File: config.mk
export PLATFORM = asap7
export DESIGN_NAME = pattern_bist_ctrl
export DESIGN_NICKNAME = d
export VERILOG_FILES = /design/src/rtl/pattern_bist_pkg.sv /design/src/rtl/pattern_misr.sv /design/src/rtl/pattern_bist_ctrl.sv
export SDC_FILE = /design/constraint.sdc
export NUM_CORES = 1
export LEC_CHECK = 0
export BUFFER_PORTS_ARGS = -buffer_cell BUFx2_ASAP7_75t_R
export CORE_UTILIZATION = 40
export CORNER = TC
export CTS_CLUSTER_SIZE = 8
export DETAILED_ROUTE_END_ITERATION = 6
export HOLD_SLACK_MARGIN = 10.0
export PLACE_DENSITY = 0.65
export RECOVER_POWER = 50
export SLEW_MARGIN = 25
export SYNTH_ARGS = -nofsm -noshare
export SYNTH_HDL_FRONTEND = slang
export SYNTH_SLANG_ARGS = --single-unit
export TNS_END_PERCENT = 5
File: constraint.sdc
# times in ps, capacitances in fF
create_clock -name blif_clk_net -period 308 [get_ports blif_clk_net]
set_clock_uncertainty 20 [all_clocks]
set_input_delay 30.8 -clock blif_clk_net [delete_from_list [all_inputs] [get_ports blif_clk_net]]
set_output_delay 30.8 -clock blif_clk_net [all_outputs]
set_load 10 [all_outputs]
File: src/rtl/pattern_bist_pkg.sv
// Shared types and constants for the pattern-merge BIST harness:
// controller state encoding, LFSR/MISR polynomials and default widths.
package pattern_bist_pkg;

    localparam int unsigned DEF_STIM_W = 15;
    localparam int unsigned DEF_RESP_W = 12;
    localparam int unsigned DEF_CNT_W  = 16;

    // Galois feedback for x^15+x^14+1 and MISR feedback for x^12+x^6+x^4+x+1
    localparam logic [14:0] LFSR_TAPS = 15'h6000;
    localparam logic [11:0] MISR_POLY = 12'h053;

    typedef enum logic [1:0] {
        ST_IDLE  = 2'd0,
        ST_RUN   = 2'd1,
        ST_DRAIN = 2'd2,
        ST_DONE  = 2'd3
    } bist_state_e;

endpackage

File: src/rtl/pattern_misr.sv
// Multiple-input signature register: left-shifting Galois compactor with
// synchronous clear, capture enable and a polynomial supplied by the parent.
module pattern_misr #(
    parameter int unsigned W = 12
) (
    input  logic         clk,
    input  logic         rst_n,
    input  logic         clr_i,
    input  logic         en_i,
    input  logic [W-1:0] poly_i,
    input  logic [W-1:0] data_i,
    output logic [W-1:0] sig_o
);

    logic [W-1:0] sig_q;
    logic [W-1:0] sig_d;

    always_comb begin
        sig_d = sig_q;
        if (clr_i) begin
            sig_d = '0;
        end else if (en_i) begin
            sig_d = {sig_q[W-2:0], 1'b0} ^ (sig_q[W-1] ? poly_i : '0) ^ data_i;
        end
    end

    always_ff @(posedge clk or negedge rst_n) begin
        if (!rst_n) begin
            sig_q <= '0;
        end else begin
            sig_q <= sig_d;
        end
    end

    assign sig_o = sig_q;

endmodule

File: src/rtl/pattern_bist_ctrl.sv
// LFSR stimulus / MISR response harness for merged pattern netlists.
// Define PATTERN_BIST_GOLDEN_CMP_EN to build the on-chip golden comparator.
module pattern_bist_ctrl
    import pattern_bist_pkg::*;
#(
    parameter int unsigned       STIM_W    = DEF_STIM_W,
    parameter int unsigned       RESP_W    = DEF_RESP_W,
    parameter int unsigned       CNT_W     = DEF_CNT_W,
    parameter logic [STIM_W-1:0] LFSR_SEED = STIM_W'(15'h0001),
    parameter int unsigned       DRAIN_CYC = 2
) (
    input  logic              blif_clk_net,
    input  logic              blif_reset_net,
    input  logic              start,
    input  logic [CNT_W-1:0]  num_patterns,
    input  logic [RESP_W-1:0] golden_sig,
    output logic [STIM_W-1:0] stim,
    input  logic [RESP_W-1:0] dut_resp,
    output logic              busy,
    output logic              done,
    output logic [RESP_W-1:0] signature,
    output logic              pass
);

    // An all-zero seed would lock the LFSR, so it is promoted to 1
    localparam logic [STIM_W-1:0] SEED_EFF = (LFSR_SEED == '0) ? STIM_W'(1) : LFSR_SEED;
    localparam logic [STIM_W-1:0] TAPS     = STIM_W'(LFSR_TAPS);
    localparam logic [CNT_W-1:0]  DRAIN_LD = CNT_W'(DRAIN_CYC);

    bist_state_e       state_q, state_d;
    logic [STIM_W-1:0] lfsr_q, lfsr_d;
    logic [CNT_W-1:0]  cnt_q, cnt_d;
    logic              busy_q, busy_d;
    logic              done_q, done_d;
    logic              misr_clr_c;
    logic              misr_en_c;
    logic [STIM_W-1:0] lfsr_step_c;

    assign lfsr_step_c = (lfsr_q >> 1) ^ (lfsr_q[0] ? TAPS : '0);

    // Next-state: the shared counter holds remaining patterns in RUN and remaining capture cycles in DRAIN
    always_comb begin
        state_d    = state_q;
        lfsr_d     = lfsr_q;
        cnt_d      = cnt_q;
        busy_d     = busy_q;
        done_d     = done_q;
        misr_clr_c = 1'b0;
        misr_en_c  = 1'b0;
        case (state_q)
            ST_IDLE, ST_DONE: begin
                if (start) begin
                    misr_clr_c = 1'b1;
                    lfsr_d     = SEED_EFF;
                    if (num_patterns != '0) begin
                        state_d = ST_RUN;
                        cnt_d   = num_patterns;
                        busy_d  = 1'b1;
                        done_d  = 1'b0;
                    end else begin
                        state_d = ST_DONE;
                        busy_d  = 1'b0;
                        done_d  = 1'b1;
                    end
                end
            end
            ST_RUN: begin
                misr_en_c = 1'b1;
                if (cnt_q == CNT_W'(1)) begin
                    if (DRAIN_CYC == 0) begin
                        state_d = ST_DONE;
                        busy_d  = 1'b0;
                        done_d  = 1'b1;
                    end else begin
                        state_d = ST_DRAIN;
                        cnt_d   = DRAIN_LD;
                    end
                end else begin
                    cnt_d  = cnt_q - CNT_W'(1);
                    lfsr_d = lfsr_step_c;
                end
            end
            ST_DRAIN: begin
                misr_en_c = 1'b1;
                if (cnt_q == CNT_W'(1)) begin
                    state_d = ST_DONE;
                    busy_d  = 1'b0;
                    done_d  = 1'b1;
                end else begin
                    cnt_d = cnt_q - CNT_W'(1);
                end
            end
            default: begin
                state_d = ST_IDLE;
                busy_d  = 1'b0;
                done_d  = 1'b0;
            end
        endcase
    end

    always_ff @(posedge blif_clk_net or negedge blif_reset_net) begin
        if (!blif_reset_net) begin
            state_q <= ST_IDLE;
            lfsr_q  <= SEED_EFF;
            cnt_q   <= '0;
            busy_q  <= 1'b0;
            done_q  <= 1'b0;
        end else begin
            state_q <= state_d;
            lfsr_q  <= lfsr_d;
            cnt_q   <= cnt_d;
            busy_q  <= busy_d;
            done_q  <= done_d;
        end
    end

    pattern_misr #(
        .W (RESP_W)
    ) u_misr (
        .clk    (blif_clk_net),
        .rst_n  (blif_reset_net),
        .clr_i  (misr_clr_c),
        .en_i   (misr_en_c),
        .poly_i (RESP_W'(MISR_POLY)),
        .data_i (dut_resp),
        .sig_o  (signature)
    );

    assign stim = lfsr_q;
    assign busy = busy_q;
    assign done = done_q;

`ifdef PATTERN_BIST_GOLDEN_CMP_EN
    assign pass = done_q && (signature == golden_sig);
`else
    // Signature is read out by the external tester instead
    logic unused_golden;
    assign unused_golden = ^golden_sig;
    assign pass          = 1'b0;
`endif

endmodule
==> reports/qor.txt, run 1 <==
outcome = finished with violations
failing checks = negative setup slack
Netlist cell types = 36
average size of a mapped cell = 0.142 um^2
CP Capture Type = flip-flop
xor/xnor share of the synthesized area = 6.51%
Worst-Skew Late Latency = 61 ps
worst rel slew slack = 54.3%
hpwl dp = 750 um
Nets = 559
Internal = 786 uW
clock sink total = 47
Top FF cell, synth = DFFASRHQNx1
Final ANT Viol Nets = 0
Leak Pwr = 0.0449 uW
fin cells = 593
sequential share of the synthesized area = 40.2%
Max rail drop VDD = 8.18 mV
GRT overflow = 0
synth-to-layout area growth = 38.2%
count of state elements after synthesis = 47
FMAX = 3210 MHz
post-synthesis simple-gate area fraction = 20.2%
final setup vio count = 1
Root Driver = BUFx2
fin. max-slew vios = 0
Flop pwr share = 23.8%
setup TNS = -3.99 ps
number of global-route vias before repair = 3,654
CTS tree = built
Die H = 12.5 um
filler instances = 610
DRT iter0 DRCs = 83
first-pass iteration count of the detailed router = 4
largest family of logic cells by synthesized area = compound AO/OA/AOI/OAI gates
first-pass GRT wire length = 1680 um
layout cell share with drive strength beyond 1 = 46.8%
post-synthesis compound-gate area fraction = 25.0%
CTS H-tree lvls = 2
Setup WS post-layout = -3.99 ps
# DRC = 0
Hold Violations, Final = 0
CTS buffer count = 5
Rows = 38
clock-pin slew on the worst setup and hold paths = 52 ps
largest net degree at the start of global routing = 33
pre-CTS setup slack = -1.06 ps
Comb pwr share = 69.5%
part of the cycle the worst path needs = 101%
RSZ-0062 raised after global routing = yes
Synth Instances = 313
Max-Cap Viols = 0
final hold slack = 11.1 ps
PwrDens = 24,800 nW/um^2
IO Pins = 73
Post-Route WL = 1050 um
Vias/cell = 6.37
Data required, critical path = 331 ps
Die Area = 157 um^2
gpl congestion = 0.590
CP max FO = 13
gr usage total = 8.35%
hold crit path type = in2async
Post-Syn Area = 44.4 um^2
async set-or-reset flop fraction in the synthesized netlist = 100%
initial core utilization = 41.3%
ANT cells = 0
CP arrival = 335 ps
Port-buffer cells = 59
Slew @ Worst Pin = 146 ps
NetSw = 736 uW
Yosys warning count = 1
wire per inst = 1.77 um
min Tclk post-route = 312 ps
via count = 3,775
sw frac = 48.3%
Clock Power Share = 6.7%
Die Wd = 12.5 um
CP startpoint kind = flip-flop
adder-cell share of the synthesized area = 0%
r2r worst-path depth = 5
CTS max path bufs = 2
critical path class = reg2reg
Core Box Area = 107 um^2
Cells after DPL = 520
overall power = 1520 uW
[worst paths after layout]
path                                         end  slack, ps            startpoint
min in group blif_clk_net   cnt_q[7]$_DFFE_PN0P_         13       num_patterns[7]
max reg2reg                 cnt_q[1]$_DFFE_PN0P_         -4  cnt_q[4]$_DFFE_PN0P_
min reg2reg                  stim[1]$_DFFE_PN0P_         33   stim[1]$_DFFE_PN0P_
max                         cnt_q[1]$_DFFE_PN0P_         -4  cnt_q[4]$_DFFE_PN0P_
min                          stim[9]$_DFFE_PN0P_         11        blif_reset_net
max in group asynchronous  cnt_q[12]$_DFFE_PN0P_        193        blif_reset_net
[per-layer routing]
metal  vias to the layer above  global-route usage, %  wire (um)
M6                           0                      0          0
M3                         232                   17.4        531
M5                           0                   2.45         41
M4                          39                   2.73        108
M7                           -                      0          0
M1                        1456                      -          -
M2                        2048                   18.1        367
[layout make-up]
class / count / area (um^2) / area share (%)
timing repair buffer: 170 / 13.3 / 21.6
sequential: 47 / 17.8 / 29.1
tap: 76 / 2.22 / 3.61
clock buffer: 6 / 0.569 / 0.927
tie: 48 / 2.10 / 3.42
multi-input combinational: 200 / 23.0 / 37.5
inverter: 44 / 1.92 / 3.14
clock inverter: 2 / 0.423 / 0.689
[cell families (layout without fill, tap and decap cells)]
group                     after synthesis  in the layout
AOI/OAI and AO/OA                      88             88
xor gates and xnor gates               18             18
buffers and inverters                  64            222
DFF                                    47             47
other                                   2             48
and+or+nand+nor                        94             94
[placed cells by master (no fill, tap or decap), types with 2 or more instances in the layout]
cell type    Yosys  final
AO22x1           5      5
OR4x1            2      2
NOR2x1           3      3
INVx1           44     44
BUFx3            4     44
AO221x1          7      7
AND4x2           1      4
XOR2x2          10     10
OAI22x1         11     11
OA21x2          13     13
AO32x1           5      5
OR3x1           32     31
DFFASRHQNx1     47     47
XNOR2x2          8      8
AND4x1           8      5
OA221x2          4      4
AND3x1          10     10
NAND2x1         14     14
BUFx2           15    128
AO21x1           9      8
AND5x1           2      2
OA211x2          4      4
OR5x1            3      3
AOI21x1          2      2
TIEHIx1          1     47
AND2x2          14     14
BUFx6f           1      3
OAI21x1         26     26
[through the flow]
stage	area, um^2	utilization, %
after floorplan	46.5	-
after CTS	61.1	56.8
after detailed placement	55.5	51.7
after global placement	55.5	51.7
after global routing	61.3	57.1
final	61.3	57.1
[worst max-delay path, stage by stage, from the launching register on]
cell	delay (ps)
DFFASRHQNx1	77
AND4x2	43
AND5x2	48
AO31x2	51
OR3x1	27
OA211x2	26
[synthesized netlist by cell type, types with 7 or more instances]
cell	n	share of area, %
AND2x2	14	2.8
AND3x1	10	2.0
AND4x1	8	1.8
AO21x1	9	1.8
AO221x1	7	2.3
BUFx2	15	2.5
DFFASRHQNx1	47	40
INVx1	44	4.3
NAND2x1	14	2.8
OA21x2	13	3.0
OAI21x1	26	6.8
OAI22x1	11	3.6
OR3x1	32	6.3
XNOR2x2	8	2.9
XOR2x2	10	3.6
[power groups by stage]
stage / logic (uW) / registers (uW) / clock network (uW)
3_5_place_dp: 997 / 371 / 0
2_1_floorplan: 806 / 361 / 0
6_report: 1060 / 363 / 101
5_1_grt: 1100 / 369 / 108
3_3_place_gp: 991 / 371 / 0
4_1_cts: 1040 / 365 / 103
[registers in the layout, summed over array words and instances (netlist names)]
name / cells
stim: 15
state_q: 2
cnt_q: 16
done: 1
busy: 1
u_misr.sig_o: 12
[what timing repair did]
item,in CTS,in global routing
setup buffers,0,2
setup endpoints to repair,11,13
gates resized for setup,2,2
hold buffers,62,1
endpoints found under the hold margin,41,1
pin swaps,0,2
No activity file was read; power rests on OpenSTA's default activity.
==> run 2: changes to the inputs <==
Settings changed: CORE_ASPECT_RATIO set to 1.75, PLACE_DENSITY 0.65 to not set, SYNTH_HIERARCHICAL set to 1, SYNTH_MINIMUM_KEEP_SIZE set to 0.
==> run 2 against run 1 <==
The flow still finishes with violations (negative setup slack). Sequential cell count is the same. Final cell count up 11%. Synthesized cell count rose by 8.3%. Area after synthesis up 5.4%. Sequential power down 8.3%. Cell area up 5.7%. Largest power group unchanged. Clock power hardly changed. Register-to-register slack about the same. Count of clock-buffer cells in the layout is 1 lower. Maximum frequency about the same. Power decreased by 6.7%. Highest routed layer unchanged.
==> reports/qor.txt, run 2 <==
Top FF cell, synth = DFFASRHQNx1
fin cells = 656
min Tclk post-route = 312 ps
Slew @ Worst Pin = 132 ps
fin. max-slew vios = 0
synth-to-layout area growth = 38.6%
initial core utilization = 41.1%
Rows = 52
Max-Cap Viols = 0
Final Core Density = 57.0%
Comb pwr share = 69.4%
Cells after DPL = 599
gpl congestion = 0.575
Netlist cell types = 37
CTS buffer count = 5
part of the cycle the worst path needs = 101%
PwrDens = 21,900 nW/um^2
hpwl dp = 829 um
final setup vio count = 2
NetSw = 665 uW
Leak Pwr = 0.0468 uW
Internal = 755 uW
Commonest cells post-synth = INVx1 (54), DFFASRHQNx1 (47), OAI21x1 (20), OR3x1 (20), AO21x1 (18)
ranking of synthesized cells by area = DFFASRHQNx1 (38%), INVx1 (5.1%), OAI21x1 (5.0%), XNOR2x2 (4.1%), XOR2x2 (3.8%)
outcome = finished with violations
GRT overflow = 0
Core Box Area = 114 um^2
CTS max path bufs = 2
first-pass GRT wire length = 1770 um
critical-path cell list = AND4x2 -> AND5x2 -> AND3x4 -> AO32x2 -> AO221x1 -> OA21x2
CP bufs+invs = 0
sw frac = 46.8%
gr usage total = 8.36%
CP Capture Type = flip-flop
Crit path max-delay family = simple AND/OR/NAND/NOR gates
Data required, critical path = 331 ps
Hold Violations, Final = 0
first-pass iteration count of the detailed router = 3
ANT cells = 0
number of global-route vias before repair = 3,820
Die Wd = 10.2 um
async set-or-reset flop fraction in the synthesized netlist = 100%
DRT iter0 DRCs = 103
FMAX = 3210 MHz
Vias/cell = 5.98
Nets = 594
largest net degree at the start of global routing = 30
Root Driver = BUFx4
post-route cell area = 64.8 um^2
IO Pins = 73
max reg flops = 16
Largest Register = cnt_q
count of state elements after synthesis = 47
clock sink total = 47
Post-Syn Area = 46.7 um^2
wire per inst = 1.69 um
clock-pin slew on the worst setup and hold paths = 31 ps
Max rail drop VDD = 6.03 mV
setup TNS = -4.22 ps
CP max FO = 6
failing checks = negative setup slack
CP arrival = 335 ps
Yosys warning count = 33
CP startpoint kind = flip-flop
CTS H-tree lvls = 2
via count = 3,920
# DRC = 0
Setup WS post-layout = -3.85 ps
CTS tree = built
most common cell after layout, fill and taps aside = BUFx2
worst rel slew slack = 58.6%
Port-buffer cells = 59
Flop pwr share = 23.4%
CP max-delay cell = DFFASRHQNx1
Final ANT Viol Nets = 0
post-synth top area share = 38.1%
most frequent cell after synthesis = INVx1
Die H = 16.3 um
Clock Power Share = 7.2%
leading area contributor after synthesis = DFFASRHQNx1
layout cell share with drive strength beyond 1 = 45.3%
Worst-Skew Late Latency = 59 ps
most frequent cells in the layout = BUFx2 (104), TIEHIx1 (55), INVx1 (53)
sequential share of the synthesized area = 38.1%
Synth Instances = 339
average size of a mapped cell = 0.138 um^2
Post-Route WL = 1110 um
critical path class = reg2reg
RSZ-0062 raised after global routing = yes
CP max stage delay = 65 ps
placed inst area = 60.0 um^2
hold crit path type = in2reg
Die Area = 166 um^2
[run 2: power groups by stage]
stage                     combinational (uW)  clock, uW  sequential (uW)
after floorplan                          755          0              342
after global placement                   947          0              337
after detailed placement                 950          0              338
after CTS                                975        104              333
after global routing                    1030        109              337
final                                    986        102              333
[run 2: area by class of cell]
cell class                 instances  area, um^2
clock inverter                     3       0.292
tie                               72        3.15
clock buffer                       5       0.510
tap                              104        3.03
fill                             639        48.9
multi-input combinational        213        25.1
sequential                        47        17.8
timing repair buffer             156        12.4
inverter                          56        2.54
[run 2: kinds of logic after synthesis]
family                 count (synthesis)  share of synthesized area, %
other                                  3                         0.281
AO/OA/AOI/OAI                        104                          26.7
AND/OR/NAND/NOR                       86                          18.0
XOR/XNOR                              23                          7.89
buffers and inverters                 76                          9.01
flip-flops                            47                          38.1
[run 2: final timing paths]
kind | startpoint | end | slack, ps | cells after the start
setup / recovery | cnt_q[9]$_DFFE_PN0P_ | cnt_q[7]$_DFFE_PN0P_ | -4 | 6
hold / removal | num_patterns[14] | cnt_q[14]$_DFFE_PN0P_ | 16 | 5
setup reg to reg | cnt_q[9]$_DFFE_PN0P_ | cnt_q[7]$_DFFE_PN0P_ | -4 | 6
hold reg to reg | stim[12]$_DFFE_PN0P_ | stim[12]$_DFFE_PN0P_ | 36 | 1
max in group asynchronous | blif_reset_net | u_misr/sig_o[11]$_DFFE_PN0P_ | 179 | 6
min in group asynchronous | blif_reset_net | stim[0]$_DFFE_PN1P_ | 19 | 6
[run 2: stage by stage]
step           hold slack, ps  power (uW)  setup WS (ps)
2_1_floorplan           -15.9        1100          -16.3
3_3_place_gp             36.0        1280          -10.2
3_5_place_dp             36.8        1290          -11.1
4_1_cts                  15.8        1410          -3.69
5_1_grt                  15.1        1470          -8.96
6_report                 16.5        1420          -3.85
[run 2: per-layer routing]
metal / wire (um) / GRT usage (%) / part of all wire [%] / vias to the layer above
M7: 0 / 0 / 0 / -
M6: 0 / 0 / 0 / 0
M5: 28 / 2.22 / 2.5 / 0
M4: 65 / 1.81 / 5.9 / 32
M3: 628 / 19.4 / 57 / 153
M2: 387 / 16.6 / 35 / 2179
M1: - / - / - / 1556
[run 2: what timing repair did]
| action | 4_1_cts | 5_1_grt |
|---|---|---|
| setup buffers | 1 | 4 |
| pin swaps | 4 | 3 |
| hold buffers | 44 | 0 |
| endpoints found under the setup margin | 20 | 23 |
| hold endpoints to repair | 58 | 0 |
| resized for setup | 8 | 5 |
[run 2: worst reg2reg max path: stages, from the launching register on]
cell and delay (ps):
DFFASRHQNx1 65, AND4x2 44, AND5x2 42, AND3x4 33, AO32x2 42, AO221x1 28, OA21x2 22
